==> src/rtl/y86_fetch_stage_if.sv <==
// Y86 fetch stage bus: byte-wide imem read port, redirect input
// and the valid/ready bundle presented to decode.
interface y86_fetch_stage_if;
  logic        imem_req;
  logic [31:0] imem_addr;
  logic        imem_ack;
  logic [7:0]  imem_rdata;
  logic        imem_err;
  logic        pc_redirect;
  logic [31:0] pc_target;
  logic        f_valid;
  logic        d_ready;
  logic [3:0]  f_icode;
  logic [3:0]  f_ifun;
  logic [3:0]  f_rA;
  logic [3:0]  f_rB;
  logic [31:0] f_valC;
  logic [31:0] f_valP;
  logic [1:0]  f_stat;

  modport master (
    output imem_req, imem_addr,
    input  imem_ack, imem_rdata, imem_err,
    input  pc_redirect, pc_target, d_ready,
    output f_valid, f_icode, f_ifun, f_rA, f_rB,
    output f_valC, f_valP, f_stat
  );

  modport slave (
    input  imem_req, imem_addr,
    output imem_ack, imem_rdata, imem_err,
    output pc_redirect, pc_target, d_ready,
    input  f_valid, f_icode, f_ifun, f_rA, f_rB,
    input  f_valC, f_valP, f_stat
  );
endinterface

==> src/rtl/y86_fetch_stage.sv <==
// Y86-32 fetch stage: byte-serial instruction fetch with one
// outstanding request and a single-entry output to decode.
module y86_fetch_stage #(
  parameter logic [31:0] RESET_PC = 32'h0000_0000
) (
  input logic clk,
  input logic rst_n,
  y86_fetch_stage_if.master bus
);

  typedef enum logic [2:0] {
    S_B0, S_B1, S_C, S_OUT, S_STOP
  } state_t;

  localparam logic [1:0] AOK = 2'd0;
  localparam logic [1:0] HLT = 2'd1;
  localparam logic [1:0] ADR = 2'd2;
  localparam logic [1:0] INS = 2'd3;

  state_t      state;
  logic [31:0] pc;
  logic        req;
  logic [31:0] addr;
  logic        valid;
  logic [3:0]  icode;
  logic [3:0]  ifun;
  logic [3:0]  ra;
  logic [3:0]  rb;
  logic [31:0] valc;
  logic [31:0] valp;
  logic [1:0]  stat;
  logic [1:0]  k;
  logic        pend;
  logic [31:0] pend_tgt;

  logic        redir;
  logic [31:0] tgt;
  logic        fetch;
  logic [3:0]  hi;
  logic [3:0]  lo;
  logic [31:0] c_off;
  logic [31:0] req_addr;
  logic [31:0] len;

  function automatic logic [31:0] ilen(
    input logic [3:0] ic
  );
    case (ic)
      4'h2, 4'h6, 4'hA, 4'hB: ilen = 32'd2;
      4'h7, 4'h8:             ilen = 32'd5;
      4'h3, 4'h4, 4'h5:       ilen = 32'd6;
      default:                ilen = 32'd1;
    endcase
  endfunction

  // A redirect pulse this cycle wins over an older pending one
  assign redir = bus.pc_redirect | pend;
  assign tgt   = bus.pc_redirect ? bus.pc_target
                                 : pend_tgt;
  assign fetch = (state == S_B0) || (state == S_B1)
              || (state == S_C);
  assign hi    = bus.imem_rdata[7:4];
  assign lo    = bus.imem_rdata[3:0];
  assign len   = ilen(hi);
  assign c_off = (icode == 4'h7 || icode == 4'h8)
               ? 32'd1 : 32'd2;

  always_comb begin
    req_addr = pc;
    unique case (state)
      S_B1:    req_addr = pc + 32'd1;
      S_C:     req_addr = pc + c_off + {30'd0, k};
      default: req_addr = pc;
    endcase
  end

  always_ff @(posedge clk or negedge rst_n) begin
    if (!rst_n) begin
      state    <= S_B0;
      pc       <= RESET_PC;
      req      <= 1'b0;
      addr     <= 32'd0;
      valid    <= 1'b0;
      icode    <= 4'h0;
      ifun     <= 4'h0;
      ra       <= 4'hF;
      rb       <= 4'hF;
      valc     <= 32'd0;
      valp     <= 32'd0;
      stat     <= AOK;
      k        <= 2'd0;
      pend     <= 1'b0;
      pend_tgt <= 32'd0;
    end else begin
      if (bus.pc_redirect) begin
        pend     <= 1'b1;
        pend_tgt <= bus.pc_target;
      end
      if (fetch) begin
        if (!req) begin
          if (redir) begin
            pc    <= tgt;
            pend  <= 1'b0;
            state <= S_B0;
          end else begin
            req  <= 1'b1;
            addr <= req_addr;
          end
        end else if (bus.imem_ack) begin
          req <= 1'b0;
          if (redir) begin
            pc    <= tgt;
            pend  <= 1'b0;
            state <= S_B0;
          end else begin
            unique case (state)
              S_B0: begin
                icode <= bus.imem_err ? 4'h0 : hi;
                ifun  <= bus.imem_err ? 4'h0 : lo;
                ra    <= 4'hF;
                rb    <= 4'hF;
                valc  <= 32'd0;
                valp  <= pc + len;
                k     <= 2'd0;
                if (bus.imem_err) begin
                  stat  <= ADR;
                  valid <= 1'b1;
                  state <= S_OUT;
                end else if (hi > 4'hB) begin
                  stat  <= INS;
                  valid <= 1'b1;
                  state <= S_OUT;
                end else if (len == 32'd1) begin
                  stat  <= (hi == 4'h0) ? HLT : AOK;
                  valid <= 1'b1;
                  state <= S_OUT;
                end else begin
                  stat  <= AOK;
                  state <= (len == 32'd5) ? S_C : S_B1;
                end
              end
              S_B1: begin
                if (bus.imem_err) begin
                  stat  <= ADR;
                  valid <= 1'b1;
                  state <= S_OUT;
                end else begin
                  ra <= hi;
                  rb <= lo;
                  if (icode == 4'h3 || icode == 4'h4
                      || icode == 4'h5) begin
                    state <= S_C;
                  end else begin
                    valid <= 1'b1;
                    state <= S_OUT;
                  end
                end
              end
              S_C: begin
                if (bus.imem_err) begin
                  stat  <= ADR;
                  valid <= 1'b1;
                  state <= S_OUT;
                end else begin
                  valc[{k, 3'b000} +: 8] <= bus.imem_rdata;
                  k <= k + 2'd1;
                  if (k == 2'd3) begin
                    valid <= 1'b1;
                    state <= S_OUT;
                  end
                end
              end
              default: ;
            endcase
          end
        end
      end else if (state == S_OUT) begin
        if (bus.d_ready) begin
          valid <= 1'b0;
          if (redir) begin
            pc    <= tgt;
            pend  <= 1'b0;
            state <= S_B0;
          end else begin
            pc    <= valp;
            state <= (stat == AOK) ? S_B0 : S_STOP;
          end
        end else if (redir) begin
          valid <= 1'b0;
          pc    <= tgt;
          pend  <= 1'b0;
          state <= S_B0;
        end
      end else if (redir) begin
        pc    <= tgt;
        pend  <= 1'b0;
        state <= S_B0;
      end
    end
  end

  assign bus.imem_req  = req;
  assign bus.imem_addr = addr;
  assign bus.f_valid   = valid;
  assign bus.f_icode   = icode;
  assign bus.f_ifun    = ifun;
  assign bus.f_rA      = ra;
  assign bus.f_rB      = rb;
  assign bus.f_valC    = valc;
  assign bus.f_valP    = valp;
  assign bus.f_stat    = stat;

endmodule
==> src/flat_wrapper.sv <==
// flat-port wrapper written by rule: the top's interface ports become plain ports
module y86_fetch_stage_flat 
#(
  parameter logic [31:0] RESET_PC = 32'h0000_0000
)
  (clk, rst_n, bus_imem_req, bus_imem_addr, bus_imem_ack, bus_imem_rdata, bus_imem_err, bus_pc_redirect, bus_pc_target, bus_d_ready, bus_f_valid, bus_f_icode, bus_f_ifun, bus_f_rA, bus_f_rB, bus_f_valC, bus_f_valP, bus_f_stat);
  y86_fetch_stage_if bus_i ();
  input logic clk;
  input logic rst_n;
  output wire logic [$bits(bus_i.imem_req)-1:0] bus_imem_req;
  output wire logic [$bits(bus_i.imem_addr)-1:0] bus_imem_addr;
  input wire logic [$bits(bus_i.imem_ack)-1:0] bus_imem_ack;
  input wire logic [$bits(bus_i.imem_rdata)-1:0] bus_imem_rdata;
  input wire logic [$bits(bus_i.imem_err)-1:0] bus_imem_err;
  input wire logic [$bits(bus_i.pc_redirect)-1:0] bus_pc_redirect;
  input wire logic [$bits(bus_i.pc_target)-1:0] bus_pc_target;
  input wire logic [$bits(bus_i.d_ready)-1:0] bus_d_ready;
  output wire logic [$bits(bus_i.f_valid)-1:0] bus_f_valid;
  output wire logic [$bits(bus_i.f_icode)-1:0] bus_f_icode;
  output wire logic [$bits(bus_i.f_ifun)-1:0] bus_f_ifun;
  output wire logic [$bits(bus_i.f_rA)-1:0] bus_f_rA;
  output wire logic [$bits(bus_i.f_rB)-1:0] bus_f_rB;
  output wire logic [$bits(bus_i.f_valC)-1:0] bus_f_valC;
  output wire logic [$bits(bus_i.f_valP)-1:0] bus_f_valP;
  output wire logic [$bits(bus_i.f_stat)-1:0] bus_f_stat;
  assign bus_imem_req = bus_i.imem_req;
  assign bus_imem_addr = bus_i.imem_addr;
  assign bus_i.imem_ack = bus_imem_ack;
  assign bus_i.imem_rdata = bus_imem_rdata;
  assign bus_i.imem_err = bus_imem_err;
  assign bus_i.pc_redirect = bus_pc_redirect;
  assign bus_i.pc_target = bus_pc_target;
  assign bus_i.d_ready = bus_d_ready;
  assign bus_f_valid = bus_i.f_valid;
  assign bus_f_icode = bus_i.f_icode;
  assign bus_f_ifun = bus_i.f_ifun;
  assign bus_f_rA = bus_i.f_rA;
  assign bus_f_rB = bus_i.f_rB;
  assign bus_f_valC = bus_i.f_valC;
  assign bus_f_valP = bus_i.f_valP;
  assign bus_f_stat = bus_i.f_stat;
  y86_fetch_stage #(.RESET_PC(RESET_PC)) u_core (.clk(clk), .rst_n(rst_n), .bus(bus_i));
endmodule
==> config.mk <==
export PLATFORM = ihp-sg13g2
export DESIGN_NAME = y86_fetch_stage_flat
export DESIGN_NICKNAME = d
export VERILOG_FILES = /design/src/rtl/y86_fetch_stage_if.sv /design/src/rtl/y86_fetch_stage.sv /design/src/flat_wrapper.sv
export SDC_FILE = /design/constraint.sdc
export NUM_CORES = 1
export LEC_CHECK = 0
export BUFFER_PORTS_ARGS = -buffer_cell sg13g2_buf_2
export CORE_MARGIN = 25
export CORE_UTILIZATION = 45
export CTS_BUF_LIST = sg13g2_buf_16
export DETAILED_ROUTE_END_ITERATION = 8
export GPL_TIMING_DRIVEN = 0
export PLACE_DENSITY = 0.67
export SLEW_MARGIN = 20
export SYNTH_ARGS = -nofsm -noshare
export SYNTH_HDL_FRONTEND = slang
export SYNTH_SLANG_ARGS = --single-unit
==> constraint.sdc <==
create_clock -name clk -period 4 [get_ports clk]
set_input_delay 0.2 -clock clk [delete_from_list [all_inputs] [get_ports clk]]
set_output_delay 0.2 -clock clk [all_outputs]
set_load 0.01 [all_outputs]
* Word level (Yosys, flattened, before mapping)
Memory sizes are Yosys's and may differ from the RTL's.
Cells that the tools add are included.
** Operators by class
- Equality and inequality tests :: 24
- Shift operators :: 2
- Multiplexer cells :: 68
- Add/sub/neg operators :: 6
- $lt $le $gt $ge :: 1
- Reductions and logical operators :: 21
- Bitwise logic cells :: 3
** Operators by type and width (number)
- $mux W32 :: 9
- $pmux W32 S2 :: 2
- $add A32 B32 Y32 :: 2
- $mux W3 :: 15
- $add A32 B1 Y32 const B :: 1
- $add A32 B2 Y32 :: 1
- $bwmux W32 :: 1
- $eq A32 B1 Y1 const B :: 1
- $eq A32 B3 Y1 const B :: 1
- $shift A8 B7 Y32 const A :: 1
- $shiftx A8 B7 Y32 :: 1
- $mux W1 :: 24
- $reduce_and A6 Y1 :: 3
- $mux W4 :: 4
- $pmux W4 S2 :: 2
- $mux W2 :: 7
- $eq A4 B3 Y1 const B :: 3
- $ne A4 B4 Y1 const B :: 3
- $ne A6 B6 Y1 const B :: 2
- $pmux W3 S3 :: 1
- $reduce_and A9 Y1 :: 1
- $ne A2 B2 Y1 const B :: 4
- $pmux W2 S2 :: 2
- $reduce_bool A2 Y1 :: 4
- other kinds (22) :: 30
** Word-level totals
- Word-level logic and storage cells :: 141
- Flip-flop bits (word level) :: 186
- Memories :: 1
- Memory bits (read-only) :: 48
- Input bits :: 46
** Memory list
- (no name shown) :: depth 16, width 3, rd ports 1, clocked after memory_dff 0, write ports 0, line y86_fetch_stage.sv:48 : case (ic)

* Longest topological paths before layout
Gate-level depths: netlist (run 1).
An unclocked memory read counts as a cell.
- Word-level depth :: 11
- Depth in mapped cells :: 11

* Least setup slack after synthesis (run 1)
Ideal clock, no wire load.
- Kind :: reg-to-reg
- Start :: reg u_core.icode[1] (netlist: u_core.bus.f_icode[1])
- End :: reg u_core.addr[21] (netlist: u_core.bus.imem_addr[21])
- Arrival :: 1.258 ns
- Setup slack :: 2.614 ns
- Buffers on the path :: 4
- Required time :: 3.872 ns
- Cell stages (with the launch flop) :: 12
- Period minus slack after synthesis :: 1.386 ns
- Cell sequence :: dfrbpq_1 and2_1 buf_2 a22oi_1 buf_4 a21o_1 a221oi_1 buf_4 buf_8 nor2_1 xnor2_1 o21ai_1
** On the way
- Longest elaborated chain between the ends :: 6
- Elaborated cells on any way between the ends :: 7
- Classes of those cells :: add/sub (2); eq/ne (2); mux (2); reduce/logical (1)
** Ends and longest elaborated chain
- start, declared :: line y86_fetch_stage.sv:25 : logic [3:0] icode;
- start signal, assigned :: line y86_fetch_stage.sv:118 : icode <= bus.imem_err ? 4'h0 : hi;
- $eq A4 B3 Y1 / $eq A4 B4 Y1 (equally long branches) :: line y86_fetch_stage.sv:65 : assign c_off = (icode == 4'h7 || icode == 4'h8)
- $logic_or A1 B1 Y1 * :: line y86_fetch_stage.sv:65
- $mux W2 * :: line y86_fetch_stage.sv:66 : ? 32'd1 : 32'd2;
- $add A32 B32 Y32 * :: line y86_fetch_stage.sv:72 : S_C: req_addr = pc + c_off + {30'd0, k};
- $add A32 B2 Y32 * :: line y86_fetch_stage.sv:72
- $pmux W32 S2 * :: line y86_fetch_stage.sv:70 : unique case (state)
- end signal, assigned :: line y86_fetch_stage.sv:107 : addr <= req_addr;
- end, declared :: line y86_fetch_stage.sv:23 : logic [31:0] addr;
Every way passes the cells marked *; elsewhere a longest branch is shown, timed or not.
A chain may end at the register's enable or synchronous reset.

* Worst setup path in the final report (run 1)
- Start :: reg u_core.state[1]
- End :: reg u_core.addr[10] (netlist: u_core.bus.imem_addr[10])
** On the way
- Longest elaborated chain between the ends :: 4
- Elaborated cells on any way between the ends :: 7
- Classes of those cells :: eq/ne (2); mux (1); reduce/logical (4)
** Ends and longest elaborated chain
- start, declared :: line y86_fetch_stage.sv:20 : state_t state;
- start signal, assigned :: line y86_fetch_stage.sv:139 : state <= (len == 32'd5) ? S_C : S_B1;
- start signal, assigned :: line y86_fetch_stage.sv:186 : state <= (stat == AOK) ? S_B0 : S_STOP;
- $eq A3 B1 Y1 / $logic_not A3 Y1 (equally long branches) :: line y86_fetch_stage.sv:60, y86_fetch_stage.sv:70
- $logic_or A1 B1 Y1 :: line y86_fetch_stage.sv:60 : assign fetch = (state == S_B0) || (state == S_B1)
- $logic_or A1 B1 Y1 :: line y86_fetch_stage.sv:61 : || (state == S_C);
- $reduce_and A3 Y1 (no line)
Several ways; a longest one is shown, not always the timed one.

==> results.json, run 1 <==
{
  "worst-path-max-fanout": 8,
  "place_ws_ns": 1.77,
  "final_cell_mix": "buf_2, dfrbpq_1, buf_1, o21ai_1, nand2_1",
  "power.total_uw": 7760,
  "reg2reg_to": "u_core.bus.imem_addr[10]",
  "leakage_uw": 1.11,
  "fin_worst_skew_ns": 0.00875,
  "setup_tns_ns": 0,
  "cap_violations": 0,
  "hold_slack_ns": 0.120,
  "grt-ovfl-total": 0,
  "final_common_cell": "buf_2",
  "setup_viol": 0,
  "min-delay-path-class": "input pin to register",
  "dr.pass1.iters": 4,
  "relSlewSlack_pct": 79.7,
  "outcome": "complete, but fails checks",
  "ctsResizeCount": 0,
  "diodes": 0,
  "yosys_register_bits": 186,
  "area_growth_pct": 25.2,
  "synth_cell_types": 33,
  "grt_max_degree": 17,
  "clkSinkCount": 186,
  "min_to": "u_core.pend_tgt[5]",
  "vias_per_cell": 6.35,
  "drc": 0,
  "violations": "fanout limit",
  "first_global_vias": 8550,
  "grt_usage_pct": 9.37,
  "drv_fanout": 1,
  "power.density_mw_per_mm2": 368,
  "min-delay-start": "bus_pc_target[5]",
  "critical_path_required_ns": 4.16,
  "grt_pass1_wl_um": 62800,
  "critPathMostFrequentCell": "buf_1",
  "die_w_um": 243,
  "initialDrtViolationCount": 503,
  "die_h_um": 243,
  "worst-setup-path-type": "register to register",
  "layout-drive-gt1-share_pct": 19.8,
  "hold_depth": 2,
  "slowest_stage": "buf_1",
  "r2r_setup_slack_ns": 1.83,
  "slowest_delay_ns": 0.23,
  "taps": 0,
  "cts_buffers": 49,
  "clkSlewWorstSetupHoldPaths_ns": 0.02,
  "yosysSeqAreaShare_pct": 54.1,
  "tightest_slew_ns": 0.508,
  "numPortBuffers": 152,
  "slew_viol_final": 0,
  "r2r_cells": 14,
  "num-fill-cells": 1959,
  "ys_warn_count": 1,
  "crit-reg2reg-launch": "u_core.state[1]",
  "final_nets": 1332,
  "end_kind": "register",
  "dp_hpwl_um": 33200,
  "rsz0062_at_grt": "false",
  "critPathArrivalTime_ns": 2.33,
  "clock_path_buffers": 3,
  "num_vias": 8187,
  "netlist_area_mm2": 0.0168,
  "setup_ws_ns": 1.83,
  "start_util_pct": 46.2,
  "cts_setup_buffers": 0,
  "antenna_found_initial": 0,
  "cts_tree": "built",
  "hold_buffers": 0,
  "avgSynthCellArea_um2": 16.9,
  "root_buffer": "buf_16",
  "core_mm2": 0.0365,
  "crit_path_start_kind": "register",
  "crit_chain": "buf_4 > buf_1 > nor2_1 > buf_2 > buf_1 > and4_1 > a221oi_1 > buf_4 > buf_1 > buf_8 > buf_1 > nor2_1 > xnor2_1 > o21ai_1",
  "place_congestion": 0.549,
  "syn_nets": 1045,
  "hold_viol_final": 0,
  "num_rows": 50,
  "peakVddDrop_mv": 6.15,
  "min_period_over_period_pct": 54.2,
  "ant_nets": 0,
  "drt-total-wl_um": 42300,
  "cts_max_level": 5,
  "fmax_ghz": 0.461,
  "wl_per_cell_um": 32.8,
  "layout_min_cycle_time_ns": 2.17,
  "ioPinCount": 162,
  "syn_inst": 999,
  "insertion_delay_ns": 0.29,
  "die_area_mm2": 0.0593
}
[Yosys cell counts]
| cell | count | share of area [%] |
|---|---|---|
| xor2_1 | 6 | 0.52 |
| xnor2_1 | 52 | 4.5 |
| dfrbpq_1 | 186 | 54 |
| a21o_1 | 6 | 0.45 |
| nand3_1 | 20 | 1.1 |
| nand2b_1 | 10 | 0.54 |
| nor2_1 | 57 | 2.5 |
| nor3_1 | 30 | 1.6 |
| or3_1 | 3 | 0.23 |
| nor2_2 | 1 | 0.065 |
| nand3b_1 | 4 | 0.30 |
| a221oi_1 | 5 | 0.43 |
| mux2_1 | 35 | 3.8 |
| nand2_1 | 122 | 5.3 |
| o21ai_1 | 130 | 7.0 |
| or2_1 | 5 | 0.27 |
| nand4_1 | 13 | 0.84 |
| a21oi_2 | 2 | 0.17 |
| buf_2 | 36 | 1.9 |
| buf_8 | 1 | 0.14 |
| nor4_1 | 5 | 0.32 |
| and4_1 | 4 | 0.34 |
| nor2b_2 | 1 | 0.075 |
| a22oi_1 | 77 | 5.0 |
| nand2_2 | 1 | 0.065 |
| nor2b_1 | 11 | 0.59 |
| and3_1 | 6 | 0.45 |
| buf_1 | 57 | 2.5 |
| nor3_2 | 2 | 0.19 |
| and2_1 | 14 | 0.75 |
| inv_1 | 68 | 2.2 |
| buf_4 | 11 | 0.95 |
| a21oi_1 | 18 | 0.97 |
[power breakdown]
| part | internal (uW) | total (uW) | switching, uW |
|---|---|---|---|
| Sequential | 3300 | 3510 | 205 |
| Clock | 1780 | 2480 | 700 |
| Combinational | 703 | 1780 | 1070 |
[routing by layer]
| metal | global-route usage [%] | wire (um) | up-vias |
|---|---|---|---|
| Metal5 | 0 | 13 | - |
| Metal4 | 0.148 | 1350 | 2 |
| Metal3 | 15.2 | 19500 | 216 |
| Metal2 | 22.9 | 21400 | 3872 |
| Metal1 | - | - | 4097 |
[registers in the layout, indices dropped and copies added (netlist names)]
signal                flops
u_core.bus.f_rB           4
u_core.pc                32
u_core.state              3
u_core.bus.f_valP        32
u_core.pend               1
u_core.bus.f_rA           4
u_core.bus.f_icode        4
u_core.bus.f_valC        32
u_core.pend_tgt          32
u_core.bus.f_stat         2
u_core.bus.f_ifun         4
u_core.bus.f_valid        1
u_core.bus.imem_req       1
u_core.bus.imem_addr     32
u_core.k                  2
[per-stage QoR]
stage / instances / instance area (um2) / utilization [%]
after global routing: 1290 / 21100 / 57.8
after floorplan: 999 / 16800 / -
final: 1290 / 21100 / 57.8
after CTS: 1290 / 21100 / 57.8
after global placement: 1151 / 18200 / 50.0
after detailed placement: 1235 / 18800 / 51.6
[worst max-delay path: cells and delay by family, from the launching register on]
| kind | cells | cell delay [ns] |
|---|---|---|
| buf+inv | 8 | 1.21 |
| simple gates | 3 | 0.32 |
| compound gates | 2 | 0.23 |
| flops | 1 | 0.17 |
| xor+xnor | 1 | 0.11 |
[cell families after synthesis]
logic type | synth area share, %
and+or+nand+nor | 15.5
AOI/OAI and AO/OA | 14.0
DFF | 54.1
buffers and inverters | 7.68
xor gates and xnor gates | 5.00
muxes | 3.77
[final cells by class]
class                   count  area [um2]  area share (%)
plain buffers             105         924            4.38
repair buffers            236        1990            9.43
flip-flops and latches    186        9110            43.2
inverters                  68         370            1.76
multi-input cells         640        6440            30.5
clock buffers              49        2220            10.5
clock inverters             6        32.7           0.155
[worst max-delay path by stage]
stage / end / start
2_1_floorplan: u_core.bus.imem_addr[21] / u_core.bus.f_icode[1]
3_3_place_gp: u_core.pend_tgt[13] / rst_n
3_5_place_dp: u_core.bus.f_valP[7] / bus_imem_rdata[5]
4_1_cts: u_core.bus.imem_addr[10] / u_core.state[1]
5_1_grt: u_core.bus.f_valP[7] / u_core.pc[0]
6_report: u_core.bus.imem_addr[10] / u_core.state[1]
(Power assumes the default switching activity.)
==> inputs of run 2 (changes only) <==
- ABC_AREA: default -> 1
- PLACE_DENSITY: 0.67 -> 0.7
- clock period: 4 -> 1.8 ns (I/O delays scaled with it)
==> run 2 against run 1 <==
  * The run still ends with fanout limit unresolved
  * Sequential power increased by 120%
  * Clock power grew 120%
  * Flip-flop and latch count stayed put
  * Cell count up 9.4%
  * Die area increased by 0.33%
  * Maximum frequency up 27%
  * Sequential share of layout area shrank 1.5 points
  * Register-to-register slack worse by 1.7 ns
  * Critical endpoint is now u_core.bus.f_valP[30]
  * Via count rose by 8.0%
  * Global-route usage up 0.18 points
==> results.json, run 2 <==
{
  "worst-path-max-fanout": 8,
  "grt-ovfl-total": 0,
  "die_h_um": 244,
  "min_to": "u_core.pend_tgt[20]",
  "place_area_mm2": 0.0189,
  "reg2reg_to": "u_core.bus.f_valP[30]",
  "fin_worst_skew_ns": 0.00752,
  "dr.pass1.iters": 5,
  "synth_cell_types": 29,
  "layout-drive-gt1-share_pct": 21.7,
  "combPwrFrac_pct": 22.3,
  "drc": 0,
  "hold_depth": 2,
  "num_rows": 50,
  "netlist_area_mm2": 0.0169,
  "avgSynthCellArea_um2": 15.8,
  "relSlewSlack_pct": 85.5,
  "p_sw_share_pct": 25.7,
  "fmax_ghz": 0.586,
  "final_nets": 1453,
  "final_cell_mix": "buf_2, dfrbpq_1, nand2_1, o21ai_1, buf_1",
  "critPathArrivalTime_ns": 1.87,
  "syn_nets": 1115,
  "ys_warn_count": 1,
  "numPortBuffers": 160,
  "syn_inst": 1069,
  "synth.cells.most_frequent": "dfrbpq_1, nand2_1, o21ai_1",
  "finalInstanceArea_mm2": 0.0219,
  "cts_max_level": 5,
  "r2r_cells": 16,
  "hold_viol_final": 0,
  "critPathMostFrequentCell": "nor2_2",
  "end_kind": "register",
  "yosysSeqAreaShare_pct": 53.9,
  "setup_viol": 0,
  "seqPwrFrac_pct": 45.8,
  "drv_fanout": 1,
  "violations": "fanout limit",
  "min_period_over_period_pct": 94.7,
  "intPower_uw": 12800,
  "cap_violations": 0,
  "slowest_stage": "dfrbpq_1",
  "power.density_mw_per_mm2": 786,
  "tightest_slew_ns": 0.363,
  "wl_per_cell_um": 31.0,
  "drt-total-wl_um": 43700,
  "min-delay-start": "bus_pc_target[20]",
  "start_util_pct": 46.4,
  "netlist_top_cells_area": "dfrbpq_1, o21ai_1, nand2_1, inv_1, mux2_1",
  "ant_nets": 0,
  "setup_ws_ns": 0.0947,
  "fin_util_pct": 60.0,
  "die_w_um": 244,
  "taps": 0,
  "peakVddDrop_mv": 16.5,
  "dp_hpwl_um": 34100,
  "cts_tree": "built",
  "cts_buffers": 49,
  "worst-setup-path-type": "register to register",
  "critical_path_required_ns": 1.96,
  "yosys_register_bits": 186,
  "slowest_delay_ns": 0.18,
  "grt_pass1_wl_um": 64000,
  "crit_chain": "buf_8 > buf_4 > nand2b_2 > nand2_2 > o21ai_1 > buf_4 > nand2_2 > nor2_2 > inv_2 > nor2_2 > inv_2 > nor2_2 > nand2_2 > nor2_2 > xnor2_1 > a21oi_1",
  "diodes": 0,
  "clock_path_buffers": 3,
  "clkSinkCount": 186,
  "power.total_uw": 17200,
  "clkSlewWorstSetupHoldPaths_ns": 0.02,
  "p_switching_uw": 4430,
  "crit_path_start_kind": "register",
  "num_vias": 8846,
  "antenna_found_initial": 0,
  "slew_viol_final": 0,
  "initialDrtViolationCount": 639,
  "vias_per_cell": 6.27,
  "place_ws_ns": -0.122,
  "yosysMostFrequentCell": "dfrbpq_1",
  "r2r_setup_slack_ns": 0.09,
  "root_buffer": "buf_16",
  "hold_slack_ns": 0.0221,
  "layout_min_cycle_time_ns": 1.71,
  "num-fill-cells": 1919,
  "core_mm2": 0.0365,
  "ioPinCount": 162,
  "leakage_uw": 1.07,
  "pwr-share-clk_pct": 32.0,
  "place_congestion": 0.574,
  "min-delay-path-class": "input pin to register",
  "grt_max_degree": 17,
  "first_global_vias": 8767,
  "outcome": "complete, but fails checks",
  "insertion_delay_ns": 0.29,
  "grt_usage_pct": 9.55,
  "die_area_mm2": 0.0595,
  "yosysTopAreaCell": "dfrbpq_1",
  "area_growth_pct": 29.4,
  "synth_top_area_share_pct": 53.9,
  "ys.flop_type": "dfrbpq_1",
  "crit-reg2reg-launch": "u_core.pc[0]"
}
## run 2: worst max path at each step
| stage | startpoint | cells after the start | slack [ns] | end |
|---|---|---|---|---|
| after CTS | u_core.pc[5] | 14 | 0.003 | u_core.bus.imem_addr[22] |
| after detailed placement | u_core.state[2] | 10 | -0.12 | u_core.bus.f_valC[31] |
| after floorplan | u_core.bus.f_icode[1] | 16 | 0.33 | u_core.bus.imem_addr[24] |
| final | u_core.pc[0] | 16 | 0.09 | u_core.bus.f_valP[30] |
| after global placement | rst_n | 1 | -0.81 | u_core.bus.f_rA[1] |
| after global routing | u_core.pc[0] | 16 | -0.04 | u_core.bus.f_valP[19] |
## run 2: logic make-up (layout without fill, tap and decap cells)
| logic type | count (synthesis) | after routing | share of synthesized area [%] |
|---|---|---|---|
| flops | 186 | 186 | 53.9 |
| xor+xnor | 25 | 25 | 2.15 |
| mux | 32 | 32 | 3.43 |
| simple gates | 393 | 393 | 19.1 |
| buf+inv | 184 | 526 | 7.20 |
| compound gates | 249 | 249 | 14.2 |
## run 2: area by class of cell
class                   count  area [um2]  share of cell area (%)
plain buffers              57         508                    2.32
clock buffers              49        2220                    10.2
clock inverters             6        32.7                   0.149
inverters                 127         715                    3.27
multi-input cells         699        6650                    30.4
flip-flops and latches    186        9120                    41.7
repair buffers            287        2640                    12.1
## run 2: repair_timing
item,4_1_cts,5_1_grt
setup buffers,1,29
setup endpoints to repair,25,80
hold buffers,25,0
pin swaps,1,15
gates resized for setup,6,33
hold endpoints to repair,25,0
cloned,0,0
## run 2: power groups by stage
| stage | logic (uW) | registers, uW | clock network [uW] |
|---|---|---|---|
| 6_report | 3830 | 7880 | 5500 |
| 4_1_cts | 3780 | 7860 | 5530 |
| 2_1_floorplan | 1900 | 7920 | 0 |
| 3_5_place_dp | 3690 | 7890 | 0 |
| 3_3_place_gp | 3520 | 7880 | 0 |
| 5_1_grt | 4250 | 7980 | 5710 |
## run 2: through the flow
stage               TNS, ns  std cells
floorplan                 0       1069
global placement    -138.85       1229
detailed placement    -1.77       1301
CTS                       0       1382
global route         -0.162       1411
finish                    0       1411
## run 2: metal layers
metal / routed length [um] / track usage (%)
Metal4: 1930 / 0.111
Metal3: 19100 / 14.9
Metal5: 36 / 0
Metal2: 22700 / 24.1
## run 2: worst max-delay path, delay by kind of cell, from the launching register on
family	cells	cell delay, ns
compound gates	2	0.20
xor+xnor	1	0.11
buf+inv	5	0.42
flops	1	0.18
simple gates	8	0.67
==> inputs of run 3 (changes only) <==
- RECOVER_POWER: default -> 100
- SETUP_SLACK_MARGIN: default -> 0.05
==> run 3 against run 2 <==
  * The run still ends with fanout limit unresolved
  * Sequential share of layout area up 0.17 points
  * Core utilization shrank 0.25 points
  * Die area did not move
  * Cell area fell by 0.41%
  * Critical path depth fell by 2
  * Worst setup slack better by 0.055 ns
  * Combinational power shrank 3%
  * Via count up 0.57%
  * Register-to-register slack better by 0.05 ns
==> results.json, run 3 (synthesis results as in run 2) <==
{
  "end_kind": "register",
  "grt_pass1_wl_um": 64100,
  "hold_viol_final": 0,
  "p_switching_uw": 4440,
  "leakage_uw": 1.06,
  "ioPinCount": 162,
  "num_vias": 8896,
  "core_mm2": 0.0365,
  "critPathArrivalTime_ns": 1.82,
  "layout_min_cycle_time_ns": 1.65,
  "p_sw_share_pct": 26.0,
  "wirelength_metal2_um": 22400,
  "numPortBuffers": 160,
  "place_ws_ns": -0.122,
  "drv_fanout": 1,
  "clkSinkCount": 186,
  "combPwrFrac_pct": 21.7,
  "critical_path_required_ns": 1.97,
  "insertion_delay_ns": 0.29,
  "first_global_vias": 8764,
  "die_h_um": 244,
  "grt_max_degree": 17,
  "initialDrtViolationCount": 714,
  "outcome": "complete, but fails checks",
  "wl_per_cell_um": 30.8,
  "power.total_uw": 17100,
  "intPower_uw": 12600,
  "layout-drive-gt1-share_pct": 14.2,
  "final_cell_mix": "buf_1, dfrbpq_1, nand2_1, o21ai_1, inv_1",
  "place_congestion": 0.574,
  "cts_max_level": 5,
  "hold_slack_ns": 0.0229,
  "fmax_ghz": 0.606,
  "fin_util_pct": 59.8,
  "setup_tns_ns": 0,
  "slew_viol_final": 0,
  "clock_path_buffers": 3,
  "die_area_mm2": 0.0595,
  "final_nets": 1460,
  "cts_buffers": 49,
  "min-delay-path-class": "input pin to register",
  "antenna_found_initial": 0,
  "cap_violations": 0,
  "grt-ovfl-total": 0,
  "rsz0062_at_grt": "true",
  "dr_wl_metal4_um": 2200,
  "setup_viol": 0,
  "dp_hpwl_um": 34100,
  "drt-total-wl_um": 43700,
  "grt_usage_pct": 9.56,
  "pwr-share-clk_pct": 32.2,
  "relSlewSlack_pct": 85.3,
  "worst-path-max-fanout": 8,
  "power.density_mw_per_mm2": 783,
  "fin_worst_skew_ns": 0.00820,
  "crit_path_start_kind": "register",
  "tightest_slew_ns": 0.368,
  "seqPwrFrac_pct": 46.1,
  "start_util_pct": 46.4,
  "clkSlewWorstSetupHoldPaths_ns": 0.02,
  "area_growth_pct": 28.9,
  "vias_per_cell": 6.27,
  "cts_tree": "built",
  "drc": 0,
  "ant_nets": 0,
  "peakVddDrop_mv": 16.2,
  "final_common_cell": "buf_1",
  "die_w_um": 244,
  "diodes": 0,
  "num_rows": 50,
  "violations": "fanout limit",
  "setup_ws_ns": 0.149,
  "min_period_over_period_pct": 91.7,
  "dr.pass1.iters": 5,
  "root_buffer": "buf_16",
  "route.metal3.wl_um": 19100,
  "taps": 0,
  "worst-setup-path-type": "register to register"
}
## run 3: path summary, 6_finish.rpt
kind | to | slack (ns) | cells past startpoint | startpoint
hold / removal | u_core.pend_tgt[20] | 0.02 | 2 | bus_pc_target[20]
setup reg to reg | u_core.bus.f_valC[14] | 0.15 | 14 | u_core.pend
max in group asynchronous | u_core.pend_tgt[1] | 0.74 | 5 | rst_n
hold reg to reg | u_core.bus.imem_addr[8] | 0.28 | 2 | u_core.bus.imem_addr[8]
setup / recovery | u_core.bus.f_valC[14] | 0.15 | 14 | u_core.pend
min in group asynchronous | u_core.pend_tgt[28] | 0.36 | 3 | rst_n
## run 3: worst max-delay path, stage by stage, from the launching register on
cell and delay [ns]:
dfrbpq_1 0.17, nor2_2 0.11, inv_4 0.05, nor2_2 0.07, inv_1 0.04, nor2_1 0.09
nand2_1 0.09, inv_1 0.07, o21ai_1 0.14, buf_1 0.11, inv_2 0.07, nand3b_1 0.08
buf_1 0.16, nor4_1 0.17, a21o_1 0.11
## run 3: power by group through the flow
stage | clock network [uW] | logic (uW) | registers (uW)
6_report | 5500 | 3710 | 7870
5_1_grt | 5710 | 4120 | 7970
4_1_cts | 5530 | 3790 | 7860
3_5_place_dp | 0 | 3690 | 7890
3_3_place_gp | 0 | 3520 | 7880
2_1_floorplan | 0 | 1900 | 7920
## run 3: timing repair
item / 4_1_cts / 5_1_grt
hold buffers: 25 / 0
pin swaps: 3 / 24
setup buffers: 2 / 35
hold endpoints to repair: 25 / 0
gates resized for setup: 13 / 46
setup endpoints to repair: 47 / 89
## run 3: layer usage
layer   GRT usage (%)  part of all wire, %  up-vias
Metal4          0.111                  5.0       11
Metal2           24.1                   51     4181
Metal3           14.9                   44      322
Metal5              0                 0.15        -
Metal1              -                    -     4382
## run 3: layout make-up
type                            instances  area (um2)
Buffer                                 57         499
Clock buffer                           49        2220
Clock inverter                          6        32.7
Fill cell                            1960       14700
Inverter                              127         724
Multi-Input combinational cell        699        6700
Sequential cell                       186        9120
Timing Repair Buffer                  294        2500
## run 3: stage by stage
| step | cells | area, um2 |
|---|---|---|
| CTS | 1383 | 21600 |
| floorplan | 1069 | 16900 |
| global route | 1418 | 21800 |
| global placement | 1229 | 18400 |
| finish | 1418 | 21800 |
| detailed placement | 1301 | 18900 |
